**config.mk**
```make
export PLATFORM = asap7
export DESIGN_NAME = sys_bridge_mc
export DESIGN_NICKNAME = d
export VERILOG_FILES = /design/src/rtl/bridge_pkg.sv /design/src/rtl/bridge_int_sync.sv /design/src/rtl/sys_bridge_mc.sv
export SDC_FILE = /design/constraint.sdc
export NUM_CORES = 1
export LEC_CHECK = 0
export BUFFER_PORTS_ARGS = -buffer_cell BUFx2_ASAP7_75t_R
export CAP_MARGIN = 20
export CORE_ASPECT_RATIO = 1.5
export CORE_MARGIN = 1
export CORE_UTILIZATION = 46
export CORNER = WC
export DETAILED_ROUTE_END_ITERATION = 10
export PLACE_DENSITY = 0.78
export REMOVE_ABC_BUFFERS = 1
export SLEW_MARGIN = 25
export SYNTH_ARGS = -nofsm -noshare
export SYNTH_HDL_FRONTEND = slang
export SYNTH_SLANG_ARGS = --single-unit
```
**constraint.sdc**
```tcl
# times in ps, capacitances in fF
create_clock -name clk -period 625 [get_ports clk]
set_input_delay 125 -clock clk [delete_from_list [all_inputs] [get_ports clk]]
set_output_delay 125 -clock clk [all_outputs]
set_load 2 [all_outputs]
```
**src/rtl/bridge_pkg.sv**
```systemverilog
// Shared types, constants and slot-decode helper for the system bridge.
// Latency: n/a (declarations only).
// Backpressure: n/a.
package bridge_pkg;

    typedef enum logic [1:0] {
        IDLE = 2'd0,
        BUSY = 2'd1,
        RESP = 2'd2
    } state_t;

    localparam logic [31:0] BRIDGE_ERR_DATA = 32'h1234_ABCD;
    localparam int          HWINT_W         = 6;

    // Slot i covers [base + i*stride, base + i*stride + window).
    // Arithmetic is carried in 64 bits so a base beyond 2^32 is detected and never hits.
    function automatic logic hit(
        input logic [31:0] addr,
        input int unsigned i,
        input logic [31:0] base,
        input logic [31:0] stride,
        input logic [31:0] window
    );
        logic [63:0] slot_base;
        logic [63:0] slot_end;
        logic [63:0] addr_w;
        slot_base = {32'd0, base} + (64'(i) * {32'd0, stride});
        slot_end  = slot_base + {32'd0, window};
        addr_w    = {32'd0, addr};
        hit = (slot_base[63:32] == 32'd0) && (addr_w >= slot_base) && (addr_w < slot_end);
    endfunction

endpackage

```
**src/rtl/bridge_int_sync.sv**
```systemverilog
// Registers peripheral IRQs, synchronises ext_int through two flops, packs hw_int.
// Latency: dev_irq -> hw_int 1 cycle, ext_int -> hw_int 2 cycles.
// Backpressure: none; hw_int is a level vector, nothing is latched.
module bridge_int_sync
    import bridge_pkg::*;
#(
    parameter int NUM_DEV = 2
) (
    input  logic               clk,
    input  logic               reset,
    input  logic [NUM_DEV-1:0] dev_irq,
    input  logic               ext_int,
    output logic [HWINT_W-1:0] hw_int
);

    logic [NUM_DEV-1:0] irq_q, irq_d;
    logic               ext_meta_q, ext_meta_d;
    logic               ext_sync_q, ext_sync_d;

    // Next values: one stage for the synchronous IRQs, two-stage shift for ext_int.
    always_comb begin
        irq_d      = dev_irq;
        ext_meta_d = ext_int;
        ext_sync_d = ext_meta_q;
    end

    // Interrupt flops, cleared asynchronously.
    always_ff @(posedge clk or posedge reset) begin
        if (reset) begin
            irq_q      <= '0;
            ext_meta_q <= 1'b0;
            ext_sync_q <= 1'b0;
        end else begin
            irq_q      <= irq_d;
            ext_meta_q <= ext_meta_d;
            ext_sync_q <= ext_sync_d;
        end
    end

    // Pack: device IRQs in the low bits, external interrupt just above, zeros beyond.
    always_comb begin
        hw_int              = '0;
        hw_int[NUM_DEV-1:0] = irq_q;
        hw_int[NUM_DEV]     = ext_sync_q;
    end

endmodule

```
**src/rtl/sys_bridge_mc.sv**
```systemverilog
// CPU-to-peripheral bridge: address decode, registered req/ack transaction, IRQ aggregation.
// Latency: hit ack 2 cycles after req plus device wait states; decode miss ack after 1 cycle.
// Backpressure: pr_req ignored outside IDLE; BUSY waits on dev_rdy (bounded when BRIDGE_TIMEOUT_EN).
module sys_bridge_mc
    import bridge_pkg::*;
#(
    parameter int          NUM_DEV     = 2,
    parameter logic [31:0] BASE_ADDR   = 32'h0000_7F00,
    parameter logic [31:0] DEV_STRIDE  = 32'h10,
    parameter logic [31:0] DEV_WINDOW  = 32'd12,
    parameter int          TIMEOUT_CYC = 15
) (
    input  logic                  clk,
    input  logic                  reset,
    input  logic                  pr_req,
    input  logic [29:0]           pr_addr,
    input  logic                  pr_we,
    input  logic [31:0]           pr_wd,
    output logic                  pr_ack,
    output logic [31:0]           pr_rd,
    output logic                  pr_err,
    output logic [HWINT_W-1:0]    hw_int,
    output logic [29:0]           dev_addr,
    output logic [31:0]           dev_wd,
    output logic [NUM_DEV-1:0]    dev_sel,
    output logic [NUM_DEV-1:0]    dev_we,
    input  logic [32*NUM_DEV-1:0] dev_rd,
    input  logic [NUM_DEV-1:0]    dev_rdy,
    input  logic [NUM_DEV-1:0]    dev_irq,
    input  logic                  ext_int
);

    localparam int IDX_W = (NUM_DEV > 1) ? $clog2(NUM_DEV) : 1;

    state_t           state_q, state_d;
    logic [29:0]      addr_q, addr_d;
    logic [31:0]      wd_q, wd_d;
    logic             we_q, we_d;
    logic [IDX_W-1:0] idx_q, idx_d;
    logic             first_q, first_d;
    logic [31:0]      rd_q, rd_d;
    logic             err_q, err_d;

    logic             dec_hit;
    logic [IDX_W-1:0] dec_idx;
    logic             sel_rdy;
    logic [31:0]      sel_rd;

`ifdef BRIDGE_TIMEOUT_EN
    localparam int CNT_W = ($clog2(TIMEOUT_CYC) < 4) ? 4 : $clog2(TIMEOUT_CYC);
    logic [CNT_W-1:0] cnt_q, cnt_d;
`endif

    // Decode the incoming byte address; scanning downward lets the lowest hit index win.
    always_comb begin
        dec_hit = 1'b0;
        dec_idx = '0;
        for (int i = NUM_DEV - 1; i >= 0; i--) begin
            if (hit({pr_addr, 2'b00}, unsigned'(i), BASE_ADDR, DEV_STRIDE, DEV_WINDOW)) begin
                dec_hit = 1'b1;
                dec_idx = IDX_W'(i);
            end
        end
    end

    // Response mux from the latched slot.
    always_comb begin
        sel_rdy = dev_rdy[idx_q];
        sel_rd  = dev_rd[32*int'(idx_q) +: 32];
    end

    // Transaction FSM: next state and next values of the latched request/response fields.
    always_comb begin
        state_d = state_q;
        addr_d  = addr_q;
        wd_d    = wd_q;
        we_d    = we_q;
        idx_d   = idx_q;
        first_d = 1'b0;
        rd_d    = rd_q;
        err_d   = err_q;
`ifdef BRIDGE_TIMEOUT_EN
        cnt_d   = cnt_q;
`endif
        unique case (state_q)
            IDLE: begin
                if (pr_req) begin
                    addr_d = pr_addr;
                    wd_d   = pr_wd;
                    we_d   = pr_we;
                    idx_d  = dec_idx;
                    if (dec_hit) begin
                        state_d = BUSY;
                        first_d = 1'b1;
`ifdef BRIDGE_TIMEOUT_EN
                        cnt_d   = '0;
`endif
                    end else begin
                        state_d = RESP;
                        rd_d    = BRIDGE_ERR_DATA;
                        err_d   = 1'b1;
                    end
                end
            end
            BUSY: begin
                // A ready device wins over a timeout expiring in the same cycle.
                if (sel_rdy) begin
                    state_d = RESP;
                    rd_d    = we_q ? 32'd0 : sel_rd;
                    err_d   = 1'b0;
                end
`ifdef BRIDGE_TIMEOUT_EN
                else if (cnt_q == CNT_W'(TIMEOUT_CYC - 1)) begin
                    state_d = RESP;
                    rd_d    = BRIDGE_ERR_DATA;
                    err_d   = 1'b1;
                end else begin
                    cnt_d = cnt_q + 1'b1;
                end
`endif
            end
            RESP: begin
                state_d = IDLE;
            end
            default: begin
                state_d = IDLE;
            end
        endcase
    end

    // Bridge state and latched fields; reset drops any in-flight transaction.
    always_ff @(posedge clk or posedge reset) begin
        if (reset) begin
            state_q <= IDLE;
            addr_q  <= '0;
            wd_q    <= '0;
            we_q    <= 1'b0;
            idx_q   <= '0;
            first_q <= 1'b0;
            rd_q    <= '0;
            err_q   <= 1'b0;
`ifdef BRIDGE_TIMEOUT_EN
            cnt_q   <= '0;
`endif
        end else begin
            state_q <= state_d;
            addr_q  <= addr_d;
            wd_q    <= wd_d;
            we_q    <= we_d;
            idx_q   <= idx_d;
            first_q <= first_d;
            rd_q    <= rd_d;
            err_q   <= err_d;
`ifdef BRIDGE_TIMEOUT_EN
            cnt_q   <= cnt_d;
`endif
        end
    end

    // Device-side strobes: select held through BUSY, write strobe on its first cycle only.
    always_comb begin
        dev_sel = '0;
        dev_we  = '0;
        if (state_q == BUSY) begin
            dev_sel[idx_q] = 1'b1;
            dev_we[idx_q]  = we_q & first_q;
        end
    end

    assign pr_ack   = (state_q == RESP);
    assign pr_rd    = rd_q;
    assign pr_err   = err_q;
    assign dev_addr = addr_q;
    assign dev_wd   = wd_q;

    bridge_int_sync #(
        .NUM_DEV(NUM_DEV)
    ) u_int_sync (
        .clk    (clk),
        .reset  (reset),
        .dev_irq(dev_irq),
        .ext_int(ext_int),
        .hw_int (hw_int)
    );

endmodule

```
**asap7_excerpts/config.mk**
```make
# From asap7/config.mk (excerpt)
# A value set with ?= is a default, which the design's own settings replace.
export DONT_USE_CELLS          = *x1p*_ASAP7* *xp*_ASAP7*
export DONT_USE_CELLS          += SDF* ICG*
export IO_PLACER_H             ?= M4
export IO_PLACER_V             ?= M5
export PLACE_DENSITY ?= 0.60
export MIN_ROUTING_LAYER       ?= M2
export MIN_CLK_ROUTING_LAYER   ?= M4
export MAX_ROUTING_LAYER       ?= M7
```
**asap7_excerpts/tech.lef**
```lef
# From asap7/lef/asap7_tech_1x_201209.lef (excerpt)
LAYER M1
  TYPE ROUTING ;
  DIRECTION VERTICAL ;
  PITCH 0.036 ;
  WIDTH 0.018 ;
END M1
LAYER M2
  TYPE ROUTING ;
  DIRECTION HORIZONTAL ;
  WIDTH 0.018 ;
  PITCH 0.045 0.036 ;
END M2
LAYER M3
  TYPE ROUTING ;
  DIRECTION VERTICAL ;
  PITCH 0.036 ;
  WIDTH 0.018 ;
END M3
LAYER M4
  TYPE ROUTING ;
  DIRECTION HORIZONTAL ;
  PITCH 0.048 ;
  WIDTH 0.024 ;
END M4
LAYER M5
  TYPE ROUTING ;
  DIRECTION VERTICAL ;
  PITCH 0.048 ;
  WIDTH 0.024 ;
END M5
LAYER M6
  TYPE ROUTING ;
  DIRECTION HORIZONTAL ;
  PITCH 0.064 ;
  WIDTH 0.032 ;
END M6
LAYER M7
  TYPE ROUTING ;
  DIRECTION VERTICAL ;
  PITCH 0.064 ;
  WIDTH 0.032 ;
  TYPE ROUTING ;
  DIRECTION VERTICAL ;
END M7
# From asap7/lef/asap7sc7p5t_28_R_1x_220121a.lef (excerpt)
SITE asap7sc7p5t
  CLASS CORE ;
  SIZE 0.054 BY 0.270 ;
END asap7sc7p5t
```
**asap7_excerpts/setRC.tcl**
```tcl
# From asap7/setRC.tcl (excerpt)
# kohm/um and fF/um, for estimates until the routed wires are extracted.
set_layer_rc -layer M2 -resistance 4.62311E-02 -capacitance 1.84542E-01
set_layer_rc -layer M3 -resistance 3.63251E-02 -capacitance 1.53955E-01
set_layer_rc -layer M4 -resistance 2.03083E-02 -capacitance 1.89434E-01
set_layer_rc -layer M5 -resistance 1.93005E-02 -capacitance 1.71593E-01
set_layer_rc -layer M6 -resistance 1.18619E-02 -capacitance 1.76146E-01
set_layer_rc -layer M7 -resistance 1.25311E-02 -capacitance 1.47030E-01
set_wire_rc -signal -resistance 3.23151E-02 -capacitance 1.73323E-01
set_wire_rc -clock -resistance 5.13971E-02 -capacitance 1.44549E-01
```
**asap7_excerpts/cells.lib**
```liberty
/* An excerpt, not the whole library; the values are those that the flow read. Cells: for some kinds
   of gate, the type with the most total area after synthesis of run 1. It also covers part of the
   worst setup path after synthesis of run 1. Delay tables are given for some arcs of that path, cut
   to the rows and columns near its slews and loads. Of an arc's conditions, only those that set its
   delay on the path are kept. All files have the units and conditions of the first. Everything else
   is left out. */
/* asap7/lib/NLDM/asap7sc7p5t_AO_RVT_SS_nldm_211120.lib.gz */
library (asap7sc7p5t_AO_RVT_SS_nldm_211120) {
  delay_model : table_lookup;
  capacitive_load_unit (1,ff);
  leakage_power_unit : "1pW";
  time_unit : "1ps";
  voltage_unit : "1V";
  nom_temperature : 100;
  nom_voltage : 0.63;
  operating_conditions (PVT_0P63V_100C) {
    process : 1;
    temperature : 100;
    voltage : 0.63;
  }
  cell (AO21x1_ASAP7_75t_R) {
    area : 0.08748;
    leakage_power () {
      value : 1595.57;
    }
    pin (Y) {
      direction : output;
      function : "(A1 * A2) + (B)";
      max_capacitance : 46.08;
    }
    pin (A1) {
      direction : input;
      capacitance : 0.514506;
    }
    pin (A2) {
      direction : input;
      capacitance : 0.528252;
    }
    pin (B) {
      direction : input;
      capacitance : 0.529141;
    }
  }
}
/* asap7/lib/NLDM/asap7sc7p5t_INVBUF_RVT_SS_nldm_220122.lib.gz */
library (asap7sc7p5t_INVBUF_RVT_SS_nldm_211120) {
  lu_table_template (delay_template_7x7_x1) {
    variable_1 : input_net_transition;
    variable_2 : total_output_net_capacitance;
  }
  cell (BUFx12f_ASAP7_75t_R) {
    area : 0.26244;
    pin (Y) {
      direction : output;
      function : "A";
      max_capacitance : 368.64;
      timing () {
        related_pin : "A";
        timing_sense : positive_unate;
        timing_type : combinational;
        cell_fall (delay_template_7x7_x1) {
          index_1 ("10, 20, 40");
          index_2 ("5.76, 11.52, 23.04");
          values ( \
            "25.4986, 28.969, 34.8363", \
            "29.0593, 32.5401, 38.3437", \
            "35.9052, 39.4659, 45.3064" \
          );
        }
      }
    }
    pin (A) {
      direction : input;
      capacitance : 2.17579;
    }
  }
  cell (BUFx6f_ASAP7_75t_R) {
    area : 0.1458;
    pin (Y) {
      direction : output;
      function : "A";
      max_capacitance : 184.32;
      timing () {
        related_pin : "A";
        timing_sense : positive_unate;
        timing_type : combinational;
        cell_fall (delay_template_7x7_x1) {
          index_1 ("10, 20");
          index_2 ("5.76, 11.52, 23.04");
          values ( \
            "28.6431, 34.2268, 44.2316", \
            "32.1925, 37.8381, 47.8333" \
          );
        }
      }
    }
    pin (A) {
      direction : input;
      capacitance : 1.11924;
    }
  }
}
/* asap7/lib/NLDM/asap7sc7p5t_OA_RVT_SS_nldm_211120.lib.gz */
library (asap7sc7p5t_OA_RVT_SS_nldm_211120) {
  lu_table_template (delay_template_7x7_x1) {
    variable_1 : input_net_transition;
    variable_2 : total_output_net_capacitance;
  }
  cell (OA21x2_ASAP7_75t_R) {
    area : 0.10206;
    leakage_power () {
      value : 2495.68;
    }
    pin (Y) {
      direction : output;
      function : "(A1 * B) + (A2 * B)";
      max_capacitance : 92.16;
    }
    pin (A1) {
      direction : input;
      capacitance : 0.513005;
    }
    pin (A2) {
      direction : input;
      capacitance : 0.542924;
    }
    pin (B) {
      direction : input;
      capacitance : 0.531608;
    }
  }
  cell (OAI22x1_ASAP7_75t_R) {
    area : 0.1458;
    pin (Y) {
      direction : output;
      function : "(!A1 * !A2) + (!B1 * !B2)";
      max_capacitance : 46.08;
      timing () {
        related_pin : "B1";
        timing_sense : negative_unate;
        timing_type : combinational;
        when : "(A1 * A2 * !B2)";
        cell_rise (delay_template_7x7_x1) {
          index_1 ("10, 20");
          index_2 ("0.72, 1.44");
          values ( \
            "18.8834, 23.5137", \
            "21.4183, 26.0464" \
          );
        }
      }
    }
    pin (A1) {
      direction : input;
      capacitance : 0.986373;
    }
    pin (A2) {
      direction : input;
      capacitance : 1.12479;
    }
    pin (B1) {
      direction : input;
      capacitance : 0.900174;
    }
    pin (B2) {
      direction : input;
      capacitance : 1.03847;
    }
  }
}
/* asap7/lib/NLDM/asap7sc7p5t_SEQ_RVT_SS_nldm_220123.lib */
library (asap7sc7p5t_SEQ_RVT_SS_nldm_220123) {
  cell (DFFASRHQNx1_ASAP7_75t_R) {
    area : 0.37908;
    leakage_power () {
      value : 4004.39;
    }
    pin (QN) {
      direction : output;
      function : "IQN";
      max_capacitance : 46.08;
    }
    pin (CLK) {
      direction : input;
      capacitance : 0.433982;
    }
    pin (D) {
      direction : input;
      capacitance : 0.527811;
    }
    pin (RESETN) {
      direction : input;
      capacitance : 0.704025;
    }
    pin (SETN) {
      direction : input;
      capacitance : 1.02641;
    }
    ff (IQN,IQNN) {
      clear : "!SETN";
      clocked_on : "CLK";
      next_state : "!D";
      preset : "!RESETN";
    }
  }
}
/* asap7/lib/NLDM/asap7sc7p5t_SIMPLE_RVT_SS_nldm_211120.lib.gz */
library (asap7sc7p5t_SIMPLE_RVT_SS_nldm_211120) {
  lu_table_template (delay_template_7x7_x1) {
    variable_1 : input_net_transition;
    variable_2 : total_output_net_capacitance;
  }
  cell (OR2x2_ASAP7_75t_R) {
    area : 0.08748;
    pin (Y) {
      direction : output;
      function : "(A) + (B)";
      max_capacitance : 92.16;
      timing () {
        related_pin : "A";
        timing_sense : positive_unate;
        timing_type : combinational;
        cell_fall (delay_template_7x7_x1) {
          index_1 ("40, 80");
          index_2 ("1.44, 2.88");
          values ( \
            "44.2834, 49.4875", \
            "52.104, 57.5934" \
          );
        }
      }
    }
    pin (A) {
      direction : input;
      capacitance : 0.473034;
    }
    pin (B) {
      direction : input;
      capacitance : 0.486821;
    }
  }
  cell (OR4x1_ASAP7_75t_R) {
    area : 0.10206;
    pin (Y) {
      direction : output;
      function : "(A) + (B) + (C) + (D)";
      max_capacitance : 46.08;
      timing () {
        related_pin : "D";
        timing_sense : positive_unate;
        timing_type : combinational;
        cell_fall (delay_template_7x7_x1) {
          index_1 ("5, 10, 20");
          index_2 ("0.72, 1.44");
          values ( \
            "56.8821, 63.1783", \
            "57.9101, 64.2198", \
            "59.705, 66.0229" \
          );
        }
      }
    }
    pin (A) {
      direction : input;
      capacitance : 0.553988;
    }
    pin (B) {
      direction : input;
      capacitance : 0.50988;
    }
    pin (C) {
      direction : input;
      capacitance : 0.505853;
    }
    pin (D) {
      direction : input;
      capacitance : 0.524946;
    }
  }
  cell (OR5x1_ASAP7_75t_R) {
    area : 0.11664;
    pin (Y) {
      direction : output;
      function : "(A) + (B) + (C) + (D) + (E)";
      max_capacitance : 46.08;
      timing () {
        related_pin : "E";
        timing_sense : positive_unate;
        timing_type : combinational;
        cell_fall (delay_template_7x7_x1) {
          index_1 ("10, 20, 40");
          index_2 ("0.72, 1.44, 2.88, 5.76");
          values ( \
            "71.802, 78.8959, 90.0949, 108.141", \
            "73.7134, 80.7947, 91.9709, 110.042", \
            "76.7967, 83.8743, 95.0801, 113.129" \
          );
        }
      }
    }
    pin (A) {
      direction : input;
      capacitance : 0.483058;
    }
    pin (B) {
      direction : input;
      capacitance : 0.434739;
    }
    pin (C) {
      direction : input;
      capacitance : 0.433194;
    }
    pin (D) {
      direction : input;
      capacitance : 0.434474;
    }
    pin (E) {
      direction : input;
      capacitance : 0.47167;
    }
  }
}
```
# Word-level counts from Yosys, hierarchy flattened
# Cells that the tools add are included.
totals:
  out_inout_bits: 106
  in_bits: 135
  register_bits: 104
  word_cells: 58
op_classes:
  n_mux: 25
  shift: 1
  eq_ne: 5
  bitwise: 2
  order_cmp: 6
  reduce_logical: 8
op_table:
  columns: ["op", "count"]
  rows:
  - ["$mux W32", 4]
  - ["$ge A32 B15 Y1 const B", 2]
  - ["$lt A32 B15 Y1 const B", 2]
  - ["$pmux W32 S2", 1]
  - ["$shiftx A64 B7 Y32", 1]
  - ["$mux W1", 12]
  - ["$mux W2", 5]
  - ["$ne A2 B2 Y1 const B", 3]
  - ["$pmux W2 S2", 1]
  - ["$reduce_and A2 Y1", 2]
  - ["$reduce_and A4 Y1", 1]
  - ["$logic_and A1 B1 Y1", 3]
  - ["$and A2 B2 Y2", 1]
  - ["$eq A2 B1 Y1 const B", 1]
  - ["$eq A2 B2 Y1 const B", 1]
  - ["$logic_not A2 Y1", 1]
  - ["$lt A1 B2 Y1 const B", 1]
  - ["$pmux W1 S2", 1]
  - ["$reduce_bool A2 Y1", 1]
  - ["$and A1 B1 Y1", 1]
  - ["$demux W1 S1", 1]
  - ["$ge A1 B1 Y1 const B", 1]

# Longest topological paths before layout
# Gate-level depths: netlist of run 1.
depth:
  word_depth: 7
  depth_mapped: 8
  depth_no_buf: 5

# Modules after synthesis
# Synthesis of run 1 repeated with hierarchy kept, for this count alone.
hier_totals:
  cells_unflattened: 605
  area_unflattened_um2: 81.881
modules_own_cells:
  columns: ["module", "cells_per_inst", "seq_area_each_um2", "area_per_inst_um2", "n_inst"]
  rows:
  - ["sys_bridge_mc", 590, 37.908, 79.621, 1]
  - ["bridge_int_sync", 15, 1.516, 2.260, 1]

# Worst setup path before layout of run 1
# Ideal clock, no wire load.
synth_path:
  path_type: "input port to flip-flop"
  from: "input pr_addr[28]"
  to: "register state_q[0]"
  n_path_buf: 2
  slack_ps: 121.9
  t_arrival_ps: 463.5
  cell_stages: 7
  setup_time_ps: 39.6
  required_ps: 585.4
  path_cell_list: "OR4x1 -> OR5x1 -> OR5x1 -> OR2x2 -> BUFx6f -> BUFx12f -> OAI22x1"
synth_via:
  elab_chain_cells: 7
  elab_cells_between_ends: 11
  cone_classes: "4 x order compare; 5 x mux; 2 x reduce/logical"
synth_rtl:
  columns: ["item", "line", "rtl"]
  rows:
  - ["from (decl)", "sys_bridge_mc.sv:16", "input logic [29:0] pr_addr,"]
  - ["$ge A32 B15 Y1 or $lt A32 B15 Y1 (tied branches)", "bridge_pkg.sv:30", "hit = (slot_base[63:32] == 32'd0) && (addr_w >= slot_base) && (addr_w < slot_end);"]
  - ["$logic_and A1 B1 Y1", "bridge_pkg.sv:30", null]
  - ["$mux W1", "sys_bridge_mc.sv:59", "if (hit({pr_addr, 2'b00}, unsigned'(i), BASE_ADDR, DEV_STRIDE, DEV_WINDOW)) begin"]
  - ["$mux W1 *", "sys_bridge_mc.sv:59", null]
  - ["$mux W2 *", "sys_bridge_mc.sv:92", "if (dec_hit) begin"]
  - ["$mux W2 *", "sys_bridge_mc.sv:87", "if (pr_req) begin"]
  - ["$pmux W2 S2 *", "sys_bridge_mc.sv:85", "unique case (state_q)"]
  - ["to (signal assigned)", "sys_bridge_mc.sv:146", "state_q <= state_d;"]
  - ["to (decl)", "sys_bridge_mc.sv:35", "state_t state_q, state_d;"]
# Mark *: on every way between the ends. The rest lies on a longest branch, timed or not. The select of a mux whose other input is x is not followed.
# A chain may end at the register's enable or synchronous reset.

# Final worst setup path of run 1
layout_path:
  from: "register idx_q"
  to: "output dev_we[0]"
layout_via:
  elab_chain_cells: 6
  elab_cells_between_ends: 7
  cone_classes: "2 x order compare; 3 x mux; 1 x bitwise; 1 x reduce/logical"
layout_rtl:
  columns: ["item", "line", "rtl"]
  rows:
  - ["from (decl)", "sys_bridge_mc.sv:39", "logic [IDX_W-1:0] idx_q, idx_d;"]
  - ["from (signal assigned)", "sys_bridge_mc.sv:150", "idx_q <= idx_d;"]
  - ["$lt A1 B2 Y1 (not written as such) or $ge A1 B1 Y1 (tied branches)", "sys_bridge_mc.sv:166", "dev_we[idx_q] = we_q & first_q;"]
  - ["$logic_and A1 B1 Y1 (not written as such)", "sys_bridge_mc.sv:166", null]
  - ["$mux W1 (not written as such)", "sys_bridge_mc.sv:166", null]
  - ["$demux W1 S1 *", "sys_bridge_mc.sv:166", null]
  - ["$and A2 B2 Y2 (no line) *", null, null]
  - ["$mux W2 *", "sys_bridge_mc.sv:164", "if (state_q == BUSY) begin"]
  - ["to (decl)", "sys_bridge_mc.sv:26", "output logic [NUM_DEV-1:0] dev_we,"]
# Mark *: on every way between the ends. The rest lies on a longest branch, timed or not.

# The excerpt's cells in the synthesized netlist of run 1
synth_cell_usage:
  columns: ["cell_type", "count", "total_area_um2"]
  rows:
  - ["DFFASRHQNx1", 104, 39.424]
  - ["AO21x1", 95, 8.311]
  - ["OA21x2", 81, 8.267]
  - ["OR4x1", 9, 0.919]
  - ["OR5x1", 5, 0.583]
  - ["BUFx12f", 1, 0.262]
  - ["BUFx6f", 1, 0.146]
  - ["OAI22x1", 1, 0.146]
  - ["OR2x2", 1, 0.087]
  - ["other types (17)", 308, 23.576]
  - ["total", 606, 81.721]

# Slew, load and delay along the worst setup path after synthesis of run 1
# Ideal clock, no wire load.
synth_path_start:
  path_type: "input port to flip-flop"
  input_arrival_ps: 125.0
synth_arcs:
  columns: ["cell_type", "pins", "edges", "in_slew_ps", "fanout", "load_cap_fF", "cell_delay_ps"]
  rows:
  - ["OR4x1", "D -> Y", "fall -> fall", 0.0, 1, 0.47, 53.7]
  - ["OR5x1", "E -> Y", "fall -> fall", 19.7, 1, 0.47, 71.2]
  - ["OR5x1", "E -> Y", "fall -> fall", 23.4, 3, 2.79, 91.8]
  - ["OR2x2", "A -> Y", "fall -> fall", 48.1, 1, 1.12, 44.7]
  - ["BUFx6f", "A -> Y", "fall -> fall", 16.6, 8, 5.77, 31.0]
  - ["BUFx12f", "A -> Y", "fall -> fall", 17.0, 10, 5.54, 27.9]
  - ["OAI22x1", "B1 -> Y", "fall -> rise", 12.6, 1, 0.53, 18.3]
synth_capture:
  t_arrival_ps: 463.5
  required_ps: 585.4
  slack_ps: 121.9

==> flow_metrics.env, run 1 <==
export IMPL_wl_um=2014
export IMPL_critical_path_cell_chain="BUFx2 > AND3x1 > AND2x2 > BUFx2"
export IMPL_ioPinCount=241
export IMPL_syn_area_um2=81.72
export IMPL_vias=6679
export IMPL_final_cells=1050
export IMPL_overflow=0
export IMPL_clk_pin_slew_ps=49
export IMPL_clock_root_buffer="BUFx4"
export IMPL_maxCapViolCount=0
export IMPL_m3_length_um=1022
export IMPL_dp_cells=1031
export IMPL_skew_ps=7.468
export IMPL_diodes=0
export IMPL_status="finished clean"
export IMPL_gp_congestion=0.5785
export IMPL_fin_ws_ps=82.63
export IMPL_holdCritPathClass="input port to register"
export IMPL_die_h_um=18.32
export IMPL_p_comb_share_pct=29.3
export IMPL_regArea_um2=39.42
export IMPL_cp_arrival_ps=417
export IMPL_crit_type="register to output port"
export IMPL_crit_family="buffers and inverters"
export IMPL_rsz0062_at_grt="no"
export IMPL_cp_slowest_cell="DFFASRHQNx1"
export IMPL_syn_area_per_cell_um2=0.1349
export IMPL_max_freq_mhz=1844
export IMPL_grt_pass1_vias=6450
export IMPL_initial_core_util_pct=46.48
export IMPL_core_area_um2=175.8
export IMPL_clk_path_buf_depth=2
export IMPL_path_common_cell="BUFx2"
export IMPL_portBuffers=237
export IMPL_wl_m4_um=185
export IMPL_setup_violations=0
export IMPL_drc=0
export IMPL_yosysSeqAreaShare_pct=48.24
export IMPL_intPower_w=0.0002203
export IMPL_path_max_fanout=21
export IMPL_cpPeakStageDelay_ps=107
export IMPL_grt_start_max_net_pins=99
export IMPL_crit_buf_inv=2
export IMPL_nNetsFinal=1060
export IMPL_numCtsBuffers=9
export IMPL_worstSetupEndpointType="output port"
export IMPL_powerDensity_mw_per_mm2=3072
export IMPL_tightestPinTransition_ps=211.8
export IMPL_grt_usage_pct=10.35
export IMPL_hpwl_um=1516
export IMPL_maxSlewHeadroom_pct=33.82
export IMPL_yosysWarningCount=1
export IMPL_htree_levels=3
export IMPL_dp_slack_ps=84.22
export IMPL_drive_above_1_share_pct=43.87
export IMPL_cts_tree="done"
export IMPL_synth_distinct_cells=26
export IMPL_grt_pass1_wl_um=3160
export IMPL_p_seq_share_pct=44.3
export IMPL_die_area_um2=236.0
export IMPL_hold_violations=0
export IMPL_p_leak_nw=1056
export IMPL_switchingPower_w=0.0001070
export IMPL_fin_crit_ps=542.4
export IMPL_wl_per_cell_um=1.918
export IMPL_clkSinkCount=104
export IMPL_switching_share_pct=32.59
export IMPL_row_count=60
export IMPL_m2_length_um=638
export IMPL_place_area_um2=104.3
export IMPL_ant_nets=0
export IMPL_final_cell_area_um2=106.9
export IMPL_fillers=1002
export IMPL_final_max_slew_viol_count=0
export IMPL_multi_input_area_um2=33.62
export IMPL_finalCritPeriodShare_pct=86.78
export IMPL_critPathRequiredTime_ps=500
export IMPL_cts_resized=0
export IMPL_clock_latency_ps=97
export IMPL_clockPowerShare_pct=26.4
export IMPL_synthToLayoutAreaGrowth_pct=30.81
export IMPL_drt_iter0_markers=198
export IMPL_drt_pass1_iterations=5
export IMPL_postSynthCellCount=606
export IMPL_die_x_um=12.88
export IMPL_start_kind="register"
export IMPL_via_per_inst=6.361
export IMPL_ys_ff_latch=104
export IMPL_ir_drop_mv=1.271
-- cell usage after synthesis --
library cell / instances / area (um^2)
AND2x2: 53 / 4.636
AND3x1: 22 / 1.925
AO21x1: 95 / 8.311
AO221x1: 17 / 2.479
AO22x1: 1 / 0.1312
AOI21x1: 1 / 0.1166
AOI22x1: 15 / 2.187
BUFx12f: 1 / 0.2624
BUFx2: 45 / 3.281
BUFx3: 2 / 0.1750
BUFx6f: 1 / 0.1458
DFFASRHQNx1: 104 / 39.42
INVx1: 108 / 4.724
NAND2x1: 35 / 3.062
NOR2x1: 3 / 0.2624
NOR2x2: 1 / 0.1458
OA21x2: 81 / 8.267
OAI21x1: 1 / 0.1166
OAI22x1: 1 / 0.1458
OR2x2: 1 / 0.08748
OR4x1: 9 / 0.9185
OR4x2: 1 / 0.1166
OR5x1: 5 / 0.5832
OR5x2: 1 / 0.1312
TIEHIx1: 1 / 0.04374
TIELOx1: 1 / 0.04374
-- flip-flops by register name, indices dropped and copies added (netlist names) --
name and count:
u_int_sync.ext_meta_q 1, dev_wd 32, state_q 2, dev_addr 30
idx_q 1, pr_err 1, we_q 1, pr_rd 32
u_int_sync.ext_sync_q 1, u_int_sync.irq_q 2, first_q 1
-- worst reg2reg max path, stage delays in order, from the launching register on --
cell	delay, ps
DFFASRHQNx1	107
INVx1	65
OA21x2	67
BUFx3	51
BUFx12f	45
BUFx12f	47
AO21x1	44
OA21x2	32
-- layout by cell type (no fill, tap or decap), types with 2 or more instances in the layout --
cell | netlist | final
OA21x2 | 81 | 81
INVx4 | 0 | 2
NAND2x1 | 35 | 35
TIELOx1 | 1 | 3
INVx1 | 108 | 106
AND3x1 | 22 | 22
BUFx4 | 0 | 9
TIEHIx1 | 1 | 104
AND2x2 | 53 | 53
AOI22x1 | 15 | 15
OR5x1 | 5 | 5
AO21x1 | 95 | 95
BUFx6f | 1 | 2
DFFASRHQNx1 | 104 | 104
OR4x1 | 9 | 9
BUFx3 | 2 | 2
AO221x1 | 17 | 17
BUFx2 | 45 | 247
NOR2x1 | 3 | 3
BUFx12f | 1 | 2
-- power groups by stage --
stage / logic [W] / registers, W / clock network [W]
floorplan: 0.0000600 / 0.000151 / 0
global placement: 0.0000952 / 0.000149 / 0
detailed placement: 0.0000954 / 0.000150 / 0
CTS: 0.0000957 / 0.000146 / 0.0000879
global route: 0.000101 / 0.000146 / 0.0000920
finish: 0.0000962 / 0.000145 / 0.0000867
-- timing repair --
action | 4_1_cts | 5_1_grt
hold buffers | 0 | 0
setup endpoints to repair | 0 | 1
setup buffers | 0 | 1
hold endpoints to repair | 0 | 0
-- cells by family after synthesis --
group | after synthesis | share of synthesized area [%]
flops | 104 | 48.24
compound gates | 212 | 26.62
simple gates | 131 | 14.52
other cells | 2 | 0.1070
buf+inv | 157 | 10.51
-- per-stage QoR --
| step | TNS (ps) | power, W | hold WS (ps) | utilization, % |
|---|---|---|---|---|
| finish | 0 | 0.0003284 | 17.77 | 60.80 |
| global route | 0 | 0.0003395 | 8.293 | 60.80 |
| CTS | 0 | 0.0003291 | 15.54 | 60.46 |
| detailed placement | 0 | 0.0002449 | 68.65 | 59.34 |
| global placement | 0 | 0.0002444 | 67.30 | 59.34 |
| floorplan | -61254 | 0.0002106 | 67.23 | - |
-- path summary, 6_finish.rpt --
| kind | start | end | slack, ps | depth (start not counted) |
|---|---|---|---|---|
| worst max-delay path | idx_q | dev_we[0] | 83 | 4 |
| worst min register to register | u_int_sync.ext_meta_q | u_int_sync.ext_sync_q | 66 | 1 |
| min in group asynchronous | reset | u_int_sync.irq_q[0] | 50 | 2 |
| max in group asynchronous | reset | dev_wd[5] | 401 | 3 |
| worst max register to register | state_q[0] | dev_addr[13] | 143 | 7 |
| worst min-delay path | dev_irq[1] | u_int_sync.irq_q[1] | 18 | 1 |
-- final cells by class --
class                      count  area share, %
clock inverter                 5         0.7229
clock buffer                  11          1.118
tie                          107          4.378
inverter                     108          4.474
timing repair buffer         252          17.70
multi-input combinational    343          31.45
tap                          120          3.273
sequential                   104          36.88
-- layer usage --
metal | GRT usage [%] | share of wire [%] | vias to the layer above
M1 | - | - | 2516
M3 | 21.59 | 51 | 438
M2 | 20.15 | 32 | 3556
M6 | 0 | 0 | 0
M4 | 3.582 | 9.2 | 169
M5 | 5.450 | 8.3 | 0
M7 | 0 | 0 | -
(Power assumes the default switching activity.)
==> inputs of run 2 (changes only) <==
- BUFFER_PORTS_ARGS: -buffer_cell BUFx2_ASAP7_75t_R -> unset
- CORE_UTILIZATION: 46 -> 57
- DONT_BUFFER_PORTS: unset -> 1
==> run 2 against run 1 <==
First-iteration DRC count down 13%. Die area fell by 17%. Combinational power shrank 28%. Via count fell by 14%. Critical path depth unchanged. Sequential share of layout area rose by 6.8 points. Worst setup slack gained 8.3 ps. Largest cell class unchanged. Global-route usage increased by 0.77 points. Core utilization increased by 2.9 points. Clock skew down 1.2 ps. Sequential power is essentially flat. Hold slack worse by 1.6 ps.
==> flow_metrics.env, run 2 (same netlist as run 1, synthesis figures left out) <==
export IMPL_skew_ps=6.220
export IMPL_m3_length_um=866
export IMPL_die_h_um=16.66
export IMPL_clock_latency_ps=97
export IMPL_numCtsBuffers=9
export IMPL_m2_length_um=521
export IMPL_drive_above_1_share_pct=25.00
export IMPL_diodes=0
export IMPL_max_freq_mhz=1872
export IMPL_wl_um=1840
export IMPL_clk_pin_slew_ps=50
export IMPL_die_area_um2=196.2
export IMPL_ir_drop_mv=1.137
export IMPL_core_area_um2=141.7
export IMPL_p_leak_nw=815.0
export IMPL_final_common_cell="INVx1"
export IMPL_maxCapViolCount=0
export IMPL_ant_nets=0
export IMPL_grt_pass1_vias=5585
export IMPL_rsz0062_at_grt="no"
export IMPL_overflow=0
export IMPL_wl_m4_um=260
export IMPL_critPathRequiredTime_ps=500
export IMPL_drc=0
export IMPL_min_path_cells=1
export IMPL_start_kind="register"
export IMPL_fin_crit_ps=534.0
export IMPL_nNetsFinal=826
export IMPL_clkSinkCount=104
export IMPL_setup_violations=0
export IMPL_cts_tree="done"
export IMPL_finalCritPeriodShare_pct=85.45
export IMPL_final_max_slew_viol_count=0
export IMPL_hold_violations=0
export IMPL_r2r_cells=6
export IMPL_powerDensity_mw_per_mm2=3304
export IMPL_row_count=54
export IMPL_final_cell_mix="106 x INVx1, 104 x DFFASRHQNx1, 104 x TIEHIx1"
export IMPL_holdCritPathClass="input port to register"
export IMPL_grt_pass1_wl_um=2760
export IMPL_cp_arrival_ps=409
export IMPL_status="finished clean"
export IMPL_die_x_um=11.78
export IMPL_initial_core_util_pct=57.66
export IMPL_maxSlewHeadroom_pct=34.09
export IMPL_clk_path_buf_depth=2
export IMPL_cts_setup_buffers=0
export IMPL_grt_usage_pct=11.11
export IMPL_vias=5771
export IMPL_crit_type="register to output port"
export IMPL_ioPinCount=241
export IMPL_gp_congestion=0.5788
export IMPL_grt_start_max_net_pins=99
export IMPL_drt_pass1_iterations=6
export IMPL_power_w=0.0002985
export IMPL_via_per_inst=7.178
export IMPL_fillers=754
export IMPL_utilization_pct=63.74
export IMPL_htree_levels=3
export IMPL_portBuffers=0
export IMPL_clock_root_buffer="BUFx4"
export IMPL_worstSetupEndpointType="output port"
export IMPL_path_max_fanout=14
export IMPL_drt_iter0_markers=173
export IMPL_tightestPinTransition_ps=210.9
export IMPL_synthToLayoutAreaGrowth_pct=10.54
export IMPL_wl_per_cell_um=2.289
export IMPL_hpwl_um=1387
-- run 2: critical path, stage by stage (launching register included) --
cell	delay, ps
DFFASRHQNx1	159
INVx2	35
AND3x1	68
NAND2x1	21
INVx1	26
-- run 2: per-layer routing --
layer / part of all wire (%) / up-vias / global-route usage (%)
M7: 0 / - / 0
M5: 10 / 0 / 6.972
M1: - / 2048 / -
M6: 0 / 0 / 0
M2: 28 / 3004 / 20.68
M3: 47 / 544 / 22.04
M4: 14 / 175 / 5.356
-- run 2: cell type report --
cell class	instances	area [um^2]	share of cell area (%)
Sequential cell	104	39.42	43.64
Multi-Input combinational cell	343	33.62	37.22
Inverter	108	4.782	5.294
Tie cell	107	4.680	5.181
Tap cell	108	3.149	3.486
Timing Repair Buffer	18	2.172	2.405
Clock inverter	7	1.589	1.759
Clock buffer	9	0.9185	1.017
-- run 2: repair_timing --
| action | CTS | global route |
|---|---|---|
| endpoints found under the setup margin | 0 | 0 |
| hold endpoints to repair | 3 | 0 |
| resized for setup | 0 | 0 |
| hold buffers | 3 | 0 |
-- run 2: stage by stage --
stage          setup TNS [ps]  worst slack, ps  instance area (um^2)  hold WS [ps]  cells
3_3_place_gp                0            118.0                 86.68         67.45    781
3_5_place_dp                0            114.0                 86.85         69.64    783
6_report                    0            90.95                 90.34         16.19    804
4_1_cts                     0            91.23                 89.58         15.27    802
2_1_floorplan          -61254           -676.1                 82.45         67.23    662
5_1_grt                     0            72.72                 90.34         8.235    804
-- run 2: final timing paths --
kind / start / endpoint / slack [ps]
max in group asynchronous: reset / dev_wd[2] / 422
min: ext_int / u_int_sync.ext_meta_q / 16
min reg2reg: u_int_sync.ext_meta_q / u_int_sync.ext_sync_q / 68
max: idx_q / dev_we[1] / 91
min in group asynchronous: reset / u_int_sync.ext_meta_q / 27
max reg2reg: idx_q / pr_rd[13] / 110
-- run 2: power by group --
group / switching, W / internal, W / leakage, nW
Combinational: 0.0000410 / 0.0000282 / 523
Clock: 0.0000567 / 0.0000270 / 27.3
Sequential: 0.00000414 / 0.000141 / 265
==> inputs of run 3 (changes only) <==
--- a/config.mk
+++ b/config.mk
@@ -13,4 +13,5 @@
 export DETAILED_ROUTE_END_ITERATION = 10
 export DONT_BUFFER_PORTS = 1
+export GPL_ROUTABILITY_DRIVEN = 0
 export PLACE_DENSITY = 0.78
 export REMOVE_ABC_BUFFERS = 1
==> constraint.sdc (replaced) <==
# times in ps, capacitances in fF
create_clock -name clk -period 625 [get_ports clk]
set_input_delay 62.5 -clock clk [delete_from_list [all_inputs] [get_ports clk]]
set_output_delay 62.5 -clock clk [all_outputs]
set_load 2 [all_outputs]
==> run 3 against run 2 <==
Die area did not move. Global-route usage is 1.4 points higher. Non-clock buffer count is 136 higher. Clock power is 9.8% higher. Worst setup slack got worse by 35 ps. Sequential cell count stayed put. Wire length rose by 13%. Final cell count grew 17%. Core utilization increased by 6.6 points. Sequential power barely moved. Critical path depth grew 1. Critical endpoint unchanged. Largest cell class unchanged.
==> flow_metrics.env, run 3 (same netlist as run 1, synthesis figures left out) <==
export IMPL_die_x_um=11.78
export IMPL_ir_drop_mv=1.217
export IMPL_min_from="pr_addr[11]"
export IMPL_critPathRequiredTime_ps=563
export IMPL_initial_core_util_pct=57.66
export IMPL_cp_slowest_cell="DFFASRHQNx1"
export IMPL_fin_crit_ps=569.5
export IMPL_r2r_start="state_q[0]"
export IMPL_clkSinkCount=104
export IMPL_ant_nets=0
export IMPL_row_count=54
export IMPL_drt_iter0_markers=165
export IMPL_hpwl_um=1374
export IMPL_power_w=0.0003300
export IMPL_wl_um=2072
export IMPL_cts_tree="done"
export IMPL_hold_violations=0
export IMPL_setup_violations=0
export IMPL_grt_pass1_wl_um=3132
export IMPL_cp_arrival_ps=507
export IMPL_htree_levels=3
export IMPL_start_kind="register"
export IMPL_vias=6608
export IMPL_drc=0
export IMPL_crit_start="idx_q"
export IMPL_final_cells=940
export IMPL_drt_pass1_iterations=4
export IMPL_holdCritPathClass="input port to register"
export IMPL_numCtsBuffers=9
export IMPL_hold_slack_ps=6.945
export IMPL_clock_root_buffer="BUFx4"
export IMPL_grt_pass1_vias=6315
export IMPL_grt_usage_pct=12.47
export IMPL_powerDensity_mw_per_mm2=3312
export IMPL_final_cell_mix="145 x BUFx2, 106 x INVx1, 104 x DFFASRHQNx1, 104 x TIEHIx1, 95 x AO21x1"
export IMPL_nNetsFinal=962
export IMPL_grt_start_max_net_pins=99
export IMPL_max_freq_mhz=1756
export IMPL_reg2reg_slack_ps=111
export IMPL_die_area_um2=196.2
export IMPL_min_path_cells=4
export IMPL_multi_input_area_um2=33.62
export IMPL_fillers=664
export IMPL_final_common_cell="BUFx2"
export IMPL_finalSetupTns_ps=0
export IMPL_crit_type="register to output port"
export IMPL_maxSlewHeadroom_pct=16.16
export IMPL_maxCapViolCount=0
export IMPL_final_max_slew_viol_count=0
export IMPL_core_area_um2=141.7
export IMPL_tightestPinTransition_ps=268.3
export IMPL_utilization_pct=70.31
export IMPL_worstSetupEndpointType="output port"
export IMPL_m3_length_um=1081
export IMPL_regArea_um2=39.42
export IMPL_clock_latency_ps=98
export IMPL_overflow=0
export IMPL_synthToLayoutAreaGrowth_pct=21.93
export IMPL_diodes=0
export IMPL_ioPinCount=241
export IMPL_finalCritPeriodShare_pct=91.12
export IMPL_r2r_cells=5
export IMPL_portBuffers=0
export IMPL_skew_ps=7.284
export IMPL_clk_pin_slew_ps=49
export IMPL_path_max_fanout=34
export IMPL_drive_above_1_share_pct=37.26
export IMPL_status="finished clean"
export IMPL_wl_per_cell_um=2.204
export IMPL_via_per_inst=7.030
export IMPL_min_to="first_q"
export IMPL_cts_resized=0
export IMPL_m2_length_um=560
export IMPL_r2r_end="dev_addr[10]"
export IMPL_wl_m4_um=289
export IMPL_p_leak_nw=935.8
export IMPL_die_h_um=16.66
export IMPL_cpPeakStageDelay_ps=142
export IMPL_clk_path_buf_depth=2
export IMPL_rsz0062_at_grt="no"
export IMPL_critical_path_cell_chain="INVx2 > BUFx2 > AND3x1 > NAND2x1 > INVx1"
export IMPL_dp_cells=782
run 3: cell types whose count changed in the layout (fill, tap and decap cells not counted), sizes merged:
cell	previous run	this run
BUF	27	165
INV	111	112
CKINVDC	4	1
run 3: power breakdown:
part / total, W / switching [W] / leakage, nW / internal, W
Combinational: 0.0000928 / 0.0000481 / 637 / 0.0000441
Sequential: 0.000145 / 0.00000438 / 265 / 0.000141
Clock: 0.0000919 / 0.0000560 / 33.1 / 0.0000358
run 3: per-layer routing:
metal / GRT usage (%) / share of wire, % / vias to the layer above
M7: 0 / 0 / -
M6: 0 / 0 / 0
M5: 4.916 / 6.8 / 0
M4: 5.294 / 14 / 178
M3: 26.82 / 52 / 652
M2: 23.96 / 27 / 3458
M1: - / - / 2320
run 3: cell type report:
class                   count  share of cell area, %
flip-flops and latches    104                  39.57
multi-input cells         343                  33.74
repair buffers            154                  11.93
inverters                 108                  4.800
tie cells                 107                  4.697
well taps                 108                  3.161
clock buffers              11                  1.332
clock inverters             5                 0.7755
run 3: how the worst max path moves through the flow:
stage	endpoint	slack (ps)	depth (start not counted)
final	dev_we[1]	55	5
after global routing	dev_we[1]	33	5
after CTS	dev_we[1]	55	5
after detailed placement	pr_rd[15]	136	5
after global placement	pr_rd[0]	142	5
after floorplan	idx_q	-676	4
run 3: stage by stage:
stage / setup WS [ps] / instance area, um^2
final: 55.48 / 99.64
after global routing: 32.85 / 99.64
after CTS: 55.15 / 99.04
after detailed placement: 136.3 / 86.81
after global placement: 142.3 / 86.58
after floorplan: -676.1 / 82.45
run 3: what timing repair did:
item | in CTS | in global routing
setup buffers | 0 | 0
endpoints found under the hold margin | 120 | 1
hold buffers | 139 | 1
run 3: worst max-delay path, delay by kind of cell (launching register included):
family                 cells  cell delay, ps
and+or+nand+nor            2             111
DFF                        1             142
buffers and inverters      3             151
